$ cat config.mk
export PLATFORM = asap7
export DESIGN_NAME = adc_capture_ctrl_flat
export DESIGN_NICKNAME = d
export VERILOG_FILES = /design/src/rtl/adc_capture_ctrl_if.sv /design/src/rtl/adc_capture_ctrl.sv /design/src/flat_wrapper.sv
export SDC_FILE = /design/constraint.sdc
export NUM_CORES = 1
export LEC_CHECK = 0
export ABC_AREA = 0
export BUFFER_PORTS_ARGS = -buffer_cell BUFx2_ASAP7_75t_R
export CORE_AREA = 1 1 17.7 17.9
export CORNER = BC
export CTS_BUF_LIST = BUFx4_ASAP7_75t_R
export CTS_CLUSTER_SIZE = 12
export DETAILED_ROUTE_END_ITERATION = 8
export DIE_AREA = 0 0 18.7 18.9
export GPL_ROUTABILITY_DRIVEN = 1
export PLACE_DENSITY = 0.59
export SLEW_MARGIN = 0
export SYNTH_ARGS = -nofsm -noshare
export SYNTH_HDL_FRONTEND = slang
export SYNTH_SLANG_ARGS = --single-unit
$ cat constraint.sdc
# times in ps, capacitances in fF
create_clock -name clk -period 610 [get_ports clk]
set_input_delay 0 -clock clk [delete_from_list [all_inputs] [get_ports clk]]
set_output_delay 0 -clock clk [all_outputs]
set_load 5 [all_outputs]
$ cat src/rtl/adc_capture_ctrl_if.sv
// AXI4-Stream link carrying packed {channel B, channel A} sample words.
interface adc_capture_ctrl_if;
  logic [15:0] tdata;
  logic        tvalid;
  logic        tready;
  logic        tlast;

  modport master (output tdata, output tvalid, output tlast, input tready);
  modport slave  (input tdata, input tvalid, input tlast, output tready);
endinterface

$ cat src/rtl/adc_capture_ctrl.sv
// Dual-channel ADC sequencer: power-down/wake control, trigger arming,
// fixed-length frame capture and a small FWFT output FIFO onto AXI4-Stream.
//
// state     | meaning
// ----------+-----------------------------------------------------------
// S_OFF     | ADC powered down; re-enable honoured after PDN_CYCLES here
// S_PWRUP   | ADC powered, waiting WAKE_CYCLES for the front end to settle
// S_IDLE    | settled, waiting for cfg_start
// S_ARMED   | waiting for immediate start or threshold crossing on A
// S_CAPTURE | pushing one word per cycle until frame_len accepted
// S_DRAIN   | frame complete, waiting for the FIFO to empty
module adc_capture_ctrl #(
  parameter int WAKE_CYCLES = 64,
  parameter int PDN_CYCLES  = 16,
  parameter int LEN_W       = 16,
  parameter int FIFO_DEPTH  = 4
) (
  input  logic               clk,
  input  logic               rst_n,
  input  logic [7:0]         adc_data_a,
  input  logic [7:0]         adc_data_b,
  output logic               adc_pdn,
  input  logic               cfg_enable,
  input  logic               cfg_start,
  input  logic               cfg_trig_mode,
  input  logic [7:0]         cfg_threshold,
  input  logic [LEN_W-1:0]   cfg_frame_len,
  adc_capture_ctrl_if.master m_axis,
  output logic               adc_ready,
  output logic               busy,
  output logic               overflow
);

  localparam int TMR_MAX = (WAKE_CYCLES > PDN_CYCLES) ? WAKE_CYCLES : PDN_CYCLES;
  localparam int TMR_W   = $clog2(TMR_MAX + 1);
  localparam int PTR_W   = $clog2(FIFO_DEPTH);
  localparam int CNT_W   = PTR_W + 1;

  typedef enum logic [2:0] {
    S_OFF,
    S_PWRUP,
    S_IDLE,
    S_ARMED,
    S_CAPTURE,
    S_DRAIN
  } state_t;

  state_t             state;
  state_t             state_nxt;

  logic [TMR_W-1:0]   tmr;
  logic [LEN_W-1:0]   words_left;
  logic               trig_mode_q;
  logic [7:0]         thr_q;
  logic [7:0]         prev_a;
  logic               arm_vld;
  logic               overflow_q;
  logic               start_ok;

  logic [16:0]        mem [FIFO_DEPTH];
  logic [PTR_W-1:0]   wr_ptr;
  logic [PTR_W-1:0]   rd_ptr;
  logic [CNT_W-1:0]   count;
  logic [CNT_W-1:0]   count_nxt;
  logic               empty_q;
  logic               full_q;

  logic               trig_hit;
  logic               push_try;
  logic               push_ok;
  logic               pop;
  logic               last_word;

  // prev_a is only meaningful once we have spent a full cycle in ARMED
  assign trig_hit  = arm_vld && (prev_a < thr_q) && (adc_data_a >= thr_q);
  assign push_try  = (state == S_CAPTURE) ||
                     ((state == S_ARMED) && cfg_enable && trig_mode_q && trig_hit);
  assign pop       = m_axis.tvalid && m_axis.tready;
  assign push_ok   = push_try && (!full_q || pop);
  assign last_word = (words_left == LEN_W'(1));
  assign start_ok  = cfg_start && (cfg_frame_len != '0);

  always_ff @(posedge clk or negedge rst_n) begin
    if (!rst_n) begin
      state <= S_OFF;
    end else begin
      state <= state_nxt;
    end
  end

  always_comb begin
    state_nxt = state;
    adc_pdn   = 1'b0;
    adc_ready = 1'b0;
    busy      = 1'b0;
    case (state)
      S_OFF: begin
        adc_pdn = 1'b1;
        if (cfg_enable && (tmr == '0)) state_nxt = S_PWRUP;
      end
      S_PWRUP: begin
        if (!cfg_enable)       state_nxt = S_OFF;
        else if (tmr == '0)    state_nxt = S_IDLE;
      end
      S_IDLE: begin
        adc_ready = 1'b1;
        if (!cfg_enable)       state_nxt = S_OFF;
        else if (start_ok)     state_nxt = S_ARMED;
      end
      S_ARMED: begin
        adc_ready = 1'b1;
        busy      = 1'b1;
        if (!cfg_enable)       state_nxt = S_OFF;
        else if (!trig_mode_q) state_nxt = S_CAPTURE;
        else if (trig_hit)     state_nxt = (push_ok && last_word) ? S_DRAIN : S_CAPTURE;
      end
      S_CAPTURE: begin
        adc_ready = 1'b1;
        busy      = 1'b1;
        if (push_ok && last_word) state_nxt = S_DRAIN;
      end
      S_DRAIN: begin
        adc_ready = 1'b1;
        busy      = 1'b1;
        // a disable seen during the frame takes effect only here
        if (empty_q) state_nxt = cfg_enable ? S_IDLE : S_OFF;
      end
      default: begin
        adc_pdn   = 1'b1;
        state_nxt = S_OFF;
      end
    endcase
  end

  // Shared settle/hold-off down-counter, loaded on entry to OFF or PWRUP.
  // Reset leaves it at zero so the first power-up is not delayed.
  always_ff @(posedge clk or negedge rst_n) begin
    if (!rst_n) begin
      tmr <= '0;
    end else if ((state_nxt == S_OFF) && (state != S_OFF)) begin
      tmr <= TMR_W'(PDN_CYCLES - 1);
    end else if ((state_nxt == S_PWRUP) && (state != S_PWRUP)) begin
      tmr <= TMR_W'(WAKE_CYCLES - 1);
    end else if ((tmr != '0) && ((state == S_OFF) || (state == S_PWRUP))) begin
      tmr <= tmr - TMR_W'(1);
    end
  end

  always_ff @(posedge clk or negedge rst_n) begin
    if (!rst_n) begin
      words_left  <= '0;
      trig_mode_q <= 1'b0;
      thr_q       <= '0;
      overflow_q  <= 1'b0;
      prev_a      <= '0;
      arm_vld     <= 1'b0;
    end else begin
      prev_a  <= adc_data_a;
      arm_vld <= (state == S_ARMED);
      if ((state == S_IDLE) && cfg_enable && start_ok) begin
        words_left  <= cfg_frame_len;
        trig_mode_q <= cfg_trig_mode;
        thr_q       <= cfg_threshold;
        overflow_q  <= 1'b0;
      end else begin
        if (push_ok) words_left <= words_left - LEN_W'(1);
        if (push_try && !push_ok) overflow_q <= 1'b1;
      end
    end
  end

  assign overflow = overflow_q;

  // FIFO storage carries {B, A, last}; it needs no reset since tvalid gates it
  always_ff @(posedge clk) begin
    if (push_ok) mem[wr_ptr] <= {adc_data_b, adc_data_a, last_word};
  end

  assign count_nxt = count + CNT_W'(push_ok) - CNT_W'(pop);

  always_ff @(posedge clk or negedge rst_n) begin
    if (!rst_n) begin
      wr_ptr  <= '0;
      rd_ptr  <= '0;
      count   <= '0;
      empty_q <= 1'b1;
      full_q  <= 1'b0;
    end else begin
      if (push_ok) wr_ptr <= wr_ptr + PTR_W'(1);
      if (pop)     rd_ptr <= rd_ptr + PTR_W'(1);
      count   <= count_nxt;
      empty_q <= (count_nxt == '0);
      full_q  <= (count_nxt == CNT_W'(FIFO_DEPTH));
    end
  end

  assign m_axis.tvalid = !empty_q;
  assign m_axis.tdata  = m_axis.tvalid ? mem[rd_ptr][16:1] : 16'h0000;
  assign m_axis.tlast  = m_axis.tvalid && mem[rd_ptr][0];

endmodule

$ cat src/flat_wrapper.sv
// flat-port wrapper written by rule: the top's interface ports become plain ports
module adc_capture_ctrl_flat 
#(
  parameter int WAKE_CYCLES = 64,
  parameter int PDN_CYCLES  = 16,
  parameter int LEN_W       = 16,
  parameter int FIFO_DEPTH  = 4
)
  (clk, rst_n, adc_data_a, adc_data_b, adc_pdn, cfg_enable, cfg_start, cfg_trig_mode, cfg_threshold, cfg_frame_len, adc_ready, busy, overflow, m_axis_tdata, m_axis_tvalid, m_axis_tlast, m_axis_tready);
  adc_capture_ctrl_if m_axis_i ();
  input  logic clk;
  input  logic rst_n;
  input  logic [7:0] adc_data_a;
  input  logic [7:0] adc_data_b;
  output logic adc_pdn;
  input  logic cfg_enable;
  input  logic cfg_start;
  input  logic cfg_trig_mode;
  input  logic [7:0] cfg_threshold;
  input  logic [LEN_W-1:0] cfg_frame_len;
  output logic adc_ready;
  output logic busy;
  output logic overflow;
  output wire logic [$bits(m_axis_i.tdata)-1:0] m_axis_tdata;
  output wire logic [$bits(m_axis_i.tvalid)-1:0] m_axis_tvalid;
  output wire logic [$bits(m_axis_i.tlast)-1:0] m_axis_tlast;
  input wire logic [$bits(m_axis_i.tready)-1:0] m_axis_tready;
  assign m_axis_tdata = m_axis_i.tdata;
  assign m_axis_tvalid = m_axis_i.tvalid;
  assign m_axis_tlast = m_axis_i.tlast;
  assign m_axis_i.tready = m_axis_tready;
  adc_capture_ctrl #(.WAKE_CYCLES(WAKE_CYCLES), .PDN_CYCLES(PDN_CYCLES), .LEN_W(LEN_W), .FIFO_DEPTH(FIFO_DEPTH)) u_core (.clk(clk), .rst_n(rst_n), .adc_data_a(adc_data_a), .adc_data_b(adc_data_b), .adc_pdn(adc_pdn), .cfg_enable(cfg_enable), .cfg_start(cfg_start), .cfg_trig_mode(cfg_trig_mode), .cfg_threshold(cfg_threshold), .cfg_frame_len(cfg_frame_len), .m_axis(m_axis_i), .adc_ready(adc_ready), .busy(busy), .overflow(overflow));
endmodule
==> flow_metrics.py, run 1 <==
metrics = {
    "status": {
        "status": "completed",
    },
    "grt": {
        "overflow": 0,
        "grtUsageTotal": 0.0773,
        "grt_max_degree": 55,
        "grt_pass1_vias": 7058,
        "grt_pass1_wl_um": 3500,
    },
    "setup_path": {
        "crit_buf_inv": 1,
        "worst_ep_required_time_ps": 657,
        "reg2regPathDepth": 7,
        "r2r_end": "u_core.mem[3][14]",
        "crit_type": "flop to flop",
        "crit_path_end_kind": "flop",
        "rrSetupSlack_ps": 234,
        "endpoint": "u_core.mem[3][14]",
        "cp-start-kind": "flop",
        "crit_path_cell_trace": "AO21x1, NAND2x1, AOI221x1, AO21x2, BUFx3, AND3x1, OA21x2",
        "slowest_delay_ps": 97,
        "critPathArrivalTime_ps": 423,
        "rr_startpoint": "u_core.empty_q",
        "crit_fanout": 38,
        "worst-path-stages": 7,
        "crit_slowest_cell": "DFFASRHQNx1",
        "crit_family": "compound AO/OA/AOI/OAI gates",
        "startpoint": "u_core.empty_q",
    },
    "clock_network": {
        "postCtsSetupBuffers": 0,
        "hold_buffers": 160,
        "cts_buffers": 17,
        "cts_tree": "built",
        "clock_sinks": 122,
        "cts_root_buffer": "BUFx4",
        "clkTransAtPathRegs_ps": 19,
        "clockBufferDepth": 2,
        "cts_resized": 0,
        "htree_num_levels": 4,
        "clk_latency_ps": 56,
    },
    "timing": {
        "hold_viol": 0,
        "fin_crit_ps": 376,
        "relSlewSlack": 0.319,
        "whs_ps": 1.97,
        "fmax_ghz": 2.66,
        "worstMarginPinSlew_ps": 218,
        "finClkSkew_ps": 4.00,
        "rsz0062_at_grt": "false",
        "period_share": 0.616,
        "drv_slew": 0,
        "setup_viol": 0,
        "setup_tns_ps": 0,
    },
    "drt": {
        "routedWlPerCell_um": 2.01,
        "vias_per_cell": 6.77,
        "num_vias": 7533,
        "wl_m3_um": 1120,
        "drt-m2-wl_um": 916,
        "drc": 0,
        "m4WireLength_um": 145,
        "drt-total-wl_um": 2240,
        "drtAntennaViolNets": 0,
        "drt_first_pass_iters": 4,
        "drt_iter0_drc": 235,
    },
    "placement": {
        "routabilityCongestion": 0.536,
        "place_hpwl_um": 1360,
        "io_buffers": 67,
    },
    "yosys": {
        "synthDistinctLibCells": 46,
        "synth_area_leaders": "DFFASRHQNx1, DFFHQNx1, AND4x1",
        "synth-seq-cells": 122,
        "ys_seq_area_frac": 0.418,
        "ys.flop_type": "DFFHQNx1",
        "syn_inst": 722,
        "yosysMostFrequentCell": "INVx1",
        "synthArstFlopShare": 0.443,
        "netlist_area_um2": 96.3,
        "synth_top_area_share": 0.213,
        "avgSynthCellArea_um2": 0.133,
        "ys_warn_count": 1,
        "yosysTopAreaCell": "DFFASRHQNx1",
        "ys_top_cells_by_count": "INVx1, DFFHQNx1, AO21x1",
    },
    "floorplan": {
        "core_um2": 278,
        "initial_core_util": 0.346,
        "die_h_um": 18.9,
        "rows": 62,
        "dieArea_um2": 353,
        "die_w_um": 18.7,
        "io_pins": 68,
    },
    "power": {
        "ir_worst_vdd_mv": 3.87,
        "leakage_nw": 67.4,
        "p_per_area_nw_per_um2": 13300,
    },
    "layout": {
        "num_antenna_cells": 0,
        "fin_nets": 1023,
        "drive_above_1_share": 0.431,
        "area_growth_pct": 23.0,
        "n_fill_cell": 1497,
    },
    "flow_run": {
        "cap_violations": 0,
    },
    "hold_path": {
        "hold_class": "input pin to flop",
    },
}
## cell families after synthesis
| logic type | after synthesis | share of synthesized area |
|---|---|---|
| and+or+nand+nor | 217 | 0.217 |
| AOI/OAI and AO/OA | 200 | 0.230 |
| buffers and inverters | 159 | 0.0955 |
| DFF | 122 | 0.418 |
| xor gates and xnor gates | 21 | 0.0357 |
| adders and majority gates | 2 | 0.00348 |
| other | 1 | 0.000454 |
## layer usage
layer | global-route usage | vias up | share of wire
M5 | 0.0203 | 0 | 0.024
M2 | 0.180 | 4133 | 0.41
M6 | 0 | 0 | 0
M1 | - | 2975 | -
M3 | 0.160 | 368 | 0.50
M4 | 0.0164 | 57 | 0.065
M7 | 0 | - | 0
## per-stage QoR
stage / cell area, um^2 / std cells / power (mW) / setup WS, ps / util
after CTS: 118 / 1112 / 1.57 / 238 / 0.425
final: 118 / 1113 / 1.57 / 234 / 0.425
after detailed placement: 103 / 920 / 1.32 / 237 / 0.371
after global placement: 103 / 919 / 1.32 / 233 / 0.370
after floorplan: 98.6 / 775 / 1.23 / 321 / -
after global routing: 118 / 1113 / 1.63 / 223 / 0.425
## worst min-delay path by stage
stage	slack, ps	cells past startpoint	to	startpoint
CTS	0.3	6	u_core.trig_mode_q	cfg_trig_mode
global placement	10	1	u_core.prev_a[1]	adc_data_a[1]
detailed placement	10	1	u_core.prev_a[1]	adc_data_a[1]
global route	1	6	u_core.trig_mode_q	cfg_trig_mode
finish	2	6	u_core.trig_mode_q	cfg_trig_mode
floorplan	-26	0	u_core.empty_q	rst_n
## layout by cell type, fill, tap and decap left out, types with 4 or more instances in the layout
cell         netlist  routed
TIEHIx1            1      54
DFFHQNx1          68      68
AND3x1            20      20
INVx4              0       5
AND2x2            29      29
AOI21x1            8       8
AO21x1            66      66
NAND2x1           51      51
AND4x1            60      60
BUFx2             37     228
OA21x2            41      41
OR5x1              5       5
XOR2x2             5       5
BUFx4              0      17
AO21x2            10      10
OR3x1             12      12
INVx1            107     107
AO221x1            4       4
OAI21x1            7       7
OR4x1             22      22
AND5x1             6       6
XNOR2x2           11      11
BUFx3              4       4
INVx6              0       4
DFFASRHQNx1       54      54
OA211x2           43      43
AO31x2             5       5
## cell type report
type                    count  area [um^2]  area share
clock buffers              17         1.74      0.0147
repair buffers            233         17.2       0.146
multi-input cells         440         46.8       0.395
tie cells                  54         2.36      0.0199
flip-flops and latches    122         40.3       0.340
well taps                 124         3.62      0.0305
clock inverters            15         1.66      0.0140
inverters                 108         4.75      0.0401
## state kept, by name, summed over array words and instances (netlist names), 3 cells and up
register and cells:
u_core.prev_a 8, u_core.count 3, u_core.words_left 16, u_core.state 3
u_core.mem 68, u_core.thr_q 8, u_core.tmr 7
## worst reg2reg max path: stages (launching register included)
cell and delay, ps:
DFFASRHQNx1 97, AO21x1 33, NAND2x1 9, AOI221x1 19, AO21x2 50, BUFx3 60, AND3x1 68, OA21x2 31
## report_power, final
group / total [mW] / switching [mW] / leakage [nW] / internal (mW)
clock network: 0.224 / 0.140 / 2.43 / 0.0841
registers: 0.559 / 0.0893 / 16.6 / 0.470
logic: 0.788 / 0.395 / 48.5 / 0.393
(Power assumes the default switching activity.)
==> inputs of run 2 (changes only) <==
- clock period: 610 -> 380 ps (I/O delays scaled with it)
==> flow_metrics.py, run 2 (synthesized netlist as in run 1, its figures left out) <==
metrics = {
    "status": {
        "status": "completed",
    },
    "layout": {
        "fin_area_um2": 118,
        "n_fill_cell": 1439,
        "top_regs": "u_core.mem (68), u_core.words_left (16)",
        "regMostFlops": "u_core.mem",
        "num_antenna_cells": 0,
        "final_common_cell": "BUFx2",
        "fin_nets": 1021,
        "area_growth_pct": 22.3,
        "largest_register_ffs": 68,
        "mostFrequentLayoutCells": "BUFx2, INVx1, DFFHQNx1",
        "drive_above_1_share": 0.430,
    },
    "setup_path": {
        "rrSetupSlack_ps": 70,
        "crit_type": "flop to flop",
        "crit_slowest_cell": "AND3x1",
        "slowest_delay_ps": 69,
        "rr_startpoint": "u_core.state[1]",
        "crit_path_end_kind": "flop",
        "reg2regPathDepth": 7,
        "r2r_end": "u_core.mem[3][1]",
        "crit_family": "simple AND/OR/NAND/NOR gates",
        "worst_ep_required_time_ps": 425,
        "crit_fanout": 18,
        "endpoint": "u_core.mem[3][1]",
        "crit_path_cell_trace": "INVx3, AND5x1, NAND2x1, AOI221x1, AO21x2, AND3x1, OA21x2",
        "critPathArrivalTime_ps": 355,
        "startpoint": "u_core.state[1]",
        "crit_buf_inv": 1,
        "worst-path-stages": 7,
        "cp-start-kind": "flop",
    },
    "timing": {
        "setup_tns_ps": 0,
        "finClkSkew_ps": 4.24,
        "fin_crit_ps": 310,
        "setup_viol": 0,
        "fmax_ghz": 3.23,
        "worstMarginPinSlew_ps": 142,
        "fin_ws_ps": 70.2,
        "drv_slew": 0,
        "period_share": 0.815,
        "rsz0062_at_grt": "false",
        "relSlewSlack": 0.555,
        "hold_viol": 0,
        "whs_ps": 2.03,
    },
    "floorplan": {
        "core_um2": 278,
        "die_h_um": 18.9,
        "dieArea_um2": 353,
        "initial_core_util": 0.346,
        "rows": 62,
        "die_w_um": 18.7,
        "io_pins": 68,
    },
    "clock_network": {
        "clkTransAtPathRegs_ps": 17,
        "cts_root_buffer": "BUFx4",
        "clk_latency_ps": 55,
        "postCtsSetupBuffers": 0,
        "cts_buffers": 17,
        "htree_num_levels": 4,
        "clockBufferDepth": 2,
        "clock_sinks": 122,
        "cts_tree": "built",
    },
    "power": {
        "internal_power_mw": 1.51,
        "leakage_nw": 67.1,
        "ir_worst_vdd_mv": 7.08,
        "comb_power_share": 0.516,
        "p_sw_frac": 0.392,
        "p_per_area_nw_per_um2": 21100,
        "p_sw_mw": 0.973,
        "clkPwrFrac": 0.132,
        "seqPwrFrac": 0.352,
    },
    "drt": {
        "drc": 0,
        "num_vias": 7581,
        "drt-total-wl_um": 2260,
        "drt_iter0_drc": 171,
        "routedWlPerCell_um": 2.04,
        "vias_per_cell": 6.82,
        "drtAntennaViolNets": 0,
        "drt_first_pass_iters": 4,
    },
    "placement": {
        "routabilityCongestion": 0.528,
        "place_hpwl_um": 1370,
        "placed_cell_area_um2": 104,
        "io_buffers": 67,
        "place_ws_ps": 70.9,
    },
    "flow_run": {
        "cap_violations": 0,
    },
    "grt": {
        "grt_max_degree": 54,
        "grt_pass1_wl_um": 3520,
        "grt_pass1_vias": 6968,
        "grtUsageTotal": 0.0783,
        "overflow": 0,
    },
    "hold_path": {
        "hp-start": "cfg_frame_len[15]",
        "hold_class": "input pin to flop",
    },
}
## run 2: changes by cell type in the layout (fill, tap and decap cells not counted), moves of 2 or more
| cell | before | now |
|---|---|---|
| INVx3 | 2 | 5 |
| BUFx2 | 228 | 220 |
| BUFx3 | 4 | 9 |
| INVx6 | 4 | 0 |
| INVx2 | 1 | 6 |
| BUFx6f | 0 | 2 |
| INVx4 | 5 | 2 |
## run 2: timing repair
action	CTS	global route
endpoints found under the hold margin	163	3
gates resized for setup	0	0
hold buffers	151	2
## run 2: worst min-delay path: cells and delay by family
family / cells / cell delay, ps
AOI/OAI and AO/OA: 1 / 21
buffers and inverters: 4 / 49
## run 2: power by group through the flow
stage | combinational [mW] | clock [mW] | sequential [mW]
after floorplan | 1.10 | 0 | 0.868
after global placement | 1.23 | 0 | 0.888
after detailed placement | 1.23 | 0 | 0.889
after CTS | 1.29 | 0.330 | 0.873
after global routing | 1.34 | 0.343 | 0.882
final | 1.28 | 0.328 | 0.873
## run 2: worst min path at each step
stage	endpoint	slack (ps)	cells after the start
2_1_floorplan	u_core.empty_q	-26	0
3_3_place_gp	u_core.prev_a[1]	9	1
3_5_place_dp	u_core.prev_a[1]	9	1
4_1_cts	u_core.words_left[15]	0.1	5
5_1_grt	u_core.words_left[15]	0.2	5
6_report	u_core.words_left[15]	2	5
## run 2: final cells by class
cell class	instances	area, um^2	area share
flip-flops and latches	122	40.3	0.342
clock buffers	18	1.84	0.0156
multi-input cells	440	46.8	0.397
inverters	108	4.75	0.0404
repair buffers	231	17.1	0.145
clock inverters	14	1.02	0.00867
tie cells	54	2.36	0.0201
well taps	124	3.62	0.0307
## run 2: routing by layer
| metal | vias up | track usage | wire (um) |
|---|---|---|---|
| M1 | 2972 | - | - |
| M2 | 4173 | 0.182 | 907 |
| M3 | 375 | 0.162 | 1150 |
| M4 | 61 | 0.0159 | 151 |
| M5 | 0 | 0.0205 | 55 |
| M6 | 0 | 0 | 0 |
| M7 | - | 0 | 0 |
## run 2: metrics by stage
| step | util | total power [mW] | std cells |
|---|---|---|---|
| after floorplan | - | 1.97 | 775 |
| after global placement | 0.373 | 2.12 | 926 |
| after detailed placement | 0.373 | 2.12 | 926 |
| after CTS | 0.422 | 2.49 | 1109 |
| after global routing | 0.423 | 2.57 | 1111 |
| final | 0.423 | 2.48 | 1111 |
==> inputs of run 3 (changes only) <==
- PLACE_DENSITY: 0.59 -> 0.61
- clock period: 380 -> 265 ps (I/O delays scaled with it)
==> flow_metrics.py, run 3 (synthesized netlist as in run 1, its figures left out) <==
metrics = {
    "timing": {
        "whs_ps": 2.18,
        "finClkSkew_ps": 5.16,
        "worstMarginPinSlew_ps": 130,
        "drv_slew": 0,
        "rsz0062_at_grt": "true",
        "fmax_ghz": 3.85,
        "fin_crit_ps": 260,
        "relSlewSlack": 0.593,
        "period_share": 0.981,
        "hold_viol": 0,
        "fin_ws_ps": 5.12,
        "setup_viol": 0,
    },
    "setup_path": {
        "crit_path_cell_trace": "XOR2x1, AND5x2, OAI21x1, AOI221x1, AO21x2, BUFx6f, BUFx6f, AND4x1, AO21x1",
        "cp-start-kind": "flop",
        "reg2regPathDepth": 9,
        "crit_path_end_kind": "flop",
        "crit_top_cell": "BUFx6f",
        "rrSetupSlack_ps": 5,
        "crit_family": "compound AO/OA/AOI/OAI gates",
        "rr_startpoint": "u_core.thr_q[7]",
        "crit_type": "flop to flop",
        "slowest_delay_ps": 55,
        "critPathArrivalTime_ps": 307,
        "worst-path-stages": 9,
        "crit_buf_inv": 2,
        "worst_ep_required_time_ps": 312,
        "r2r_end": "u_core.mem[2][12]",
        "crit_slowest_cell": "DFFASRHQNx1",
        "crit_fanout": 28,
    },
    "layout": {
        "seq_area_um2": 40.3,
        "final_common_cell": "BUFx2",
        "largest_register_ffs": 68,
        "mostFrequentLayoutCells": "BUFx2, INVx1, DFFHQNx1",
        "area_growth_pct": 24.9,
        "fin_area_um2": 120,
        "regMostFlops": "u_core.mem",
        "fin_nets": 1040,
        "top_regs": "u_core.mem (68), u_core.words_left (16)",
        "multi_input_area_um2": 46.8,
        "n_fill_cell": 1441,
        "drive_above_1_share": 0.443,
        "num_antenna_cells": 0,
    },
    "drt": {
        "num_vias": 7664,
        "drt-total-wl_um": 2290,
        "drt-m2-wl_um": 931,
        "routedWlPerCell_um": 2.02,
        "vias_per_cell": 6.78,
        "drt_iter0_drc": 155,
        "drt_first_pass_iters": 4,
        "m4WireLength_um": 196,
        "wl_m3_um": 1100,
        "drtAntennaViolNets": 0,
        "drc": 0,
    },
    "clock_network": {
        "clock_sinks": 122,
        "clk_latency_ps": 57,
        "clkTransAtPathRegs_ps": 21,
        "htree_num_levels": 4,
        "clockBufferDepth": 2,
        "cts_root_buffer": "BUFx4",
        "cts_buffers": 17,
        "cts_tree": "built",
        "postCtsSetupBuffers": 0,
    },
    "hold_path": {
        "hp-start": "cfg_start",
        "hold_class": "input pin to flop",
        "hold_end": "u_core.words_left[11]",
        "min_path_cells": 5,
    },
    "floorplan": {
        "io_pins": 68,
        "die_h_um": 18.9,
        "initial_core_util": 0.346,
        "core_um2": 278,
        "rows": 62,
        "dieArea_um2": 353,
        "die_w_um": 18.7,
    },
    "placement": {
        "place_hpwl_um": 1460,
        "placed_cell_area_um2": 106,
        "io_buffers": 67,
        "routabilityCongestion": 0.547,
        "place_ws_ps": 7.58,
    },
    "grt": {
        "grt_pass1_wl_um": 3610,
        "grt_pass1_vias": 7141,
        "overflow": 0,
        "grtUsageTotal": 0.0793,
        "grt_max_degree": 70,
    },
    "power": {
        "leakage_nw": 69.8,
        "p_per_area_nw_per_um2": 29900,
        "ir_worst_vdd_mv": 14.9,
    },
    "flow_run": {
        "cap_violations": 0,
    },
    "status": {
        "status": "completed",
    },
}
==> run 3: cell count changes in the layout (fill, tap and decap cells not counted) <==
cell          before  now
BUFx3              9   22
BUFx4f             0    1
BUFx6f             2    7
CKINVDCx5p33       0    1
INVx1            107  105
INVx2              6    4
INVx5              2    4
INVx6              0    1
NAND2x1           51   50
NAND2x2            0    1
==> run 3: area by class of cell <==
class                           count  share of cell area
Sequential cell                   122               0.335
Inverter                          108              0.0398
Clock inverter                     14              0.0119
Tie cell                           54              0.0196
Tap cell                          124              0.0301
Timing Repair Buffer              250               0.159
Clock buffer                       18              0.0153
Multi-Input combinational cell    440               0.389
==> run 3: repair_timing <==
item / 4_1_cts / 5_1_grt
resized for setup: 0 / 4
hold buffers: 153 / 0
hold endpoints to repair: 146 / 0
setup endpoints to repair: 0 / 11
==> run 3: power by group <==
group	internal, mW	switching [mW]	leakage (nW)
logic	0.904	0.966	51.0
registers	1.08	0.150	16.6
clock network	0.195	0.304	2.28
total	2.18	1.42	69.8
==> run 3: worst max path at each step <==
stage	from	to	slack (ps)
after floorplan	u_core.thr_q[3]	u_core.empty_q	-17
after global placement	u_core.thr_q[6]	u_core.words_left[12]	11
after detailed placement	u_core.thr_q[6]	u_core.mem[3][13]	8
after CTS	u_core.thr_q[4]	u_core.words_left[13]	4
after global routing	u_core.thr_q[7]	u_core.full_q	-3
final	u_core.thr_q[7]	u_core.mem[2][12]	5
==> run 3: metrics by stage <==
step           setup TNS [ps]  power [mW]   util  cells
2_1_floorplan           -33.3        2.83      -    775
3_3_place_gp                0        3.06  0.380    945
3_5_place_dp                0        3.07  0.380    945
4_1_cts                     0        3.61  0.432   1130
5_1_grt                 -19.1        3.72  0.432   1130
6_report                    0        3.60  0.432   1130
==> run 3: tightest hold or removal path, stage by stage <==
cell and delay, ps:
BUFx2 10, AND4x1 17, AND2x2 17, BUFx2 13, OA21x2 16
==> run 3: layer usage <==
layer  up-vias  GRT usage  part of all wire
M6           0          0                 0
M3         434      0.154              0.48
M2        4152      0.192              0.41
M4          67     0.0217             0.086
M5           0     0.0214             0.026
M1        3011          -                 -
M7           -          0                 0
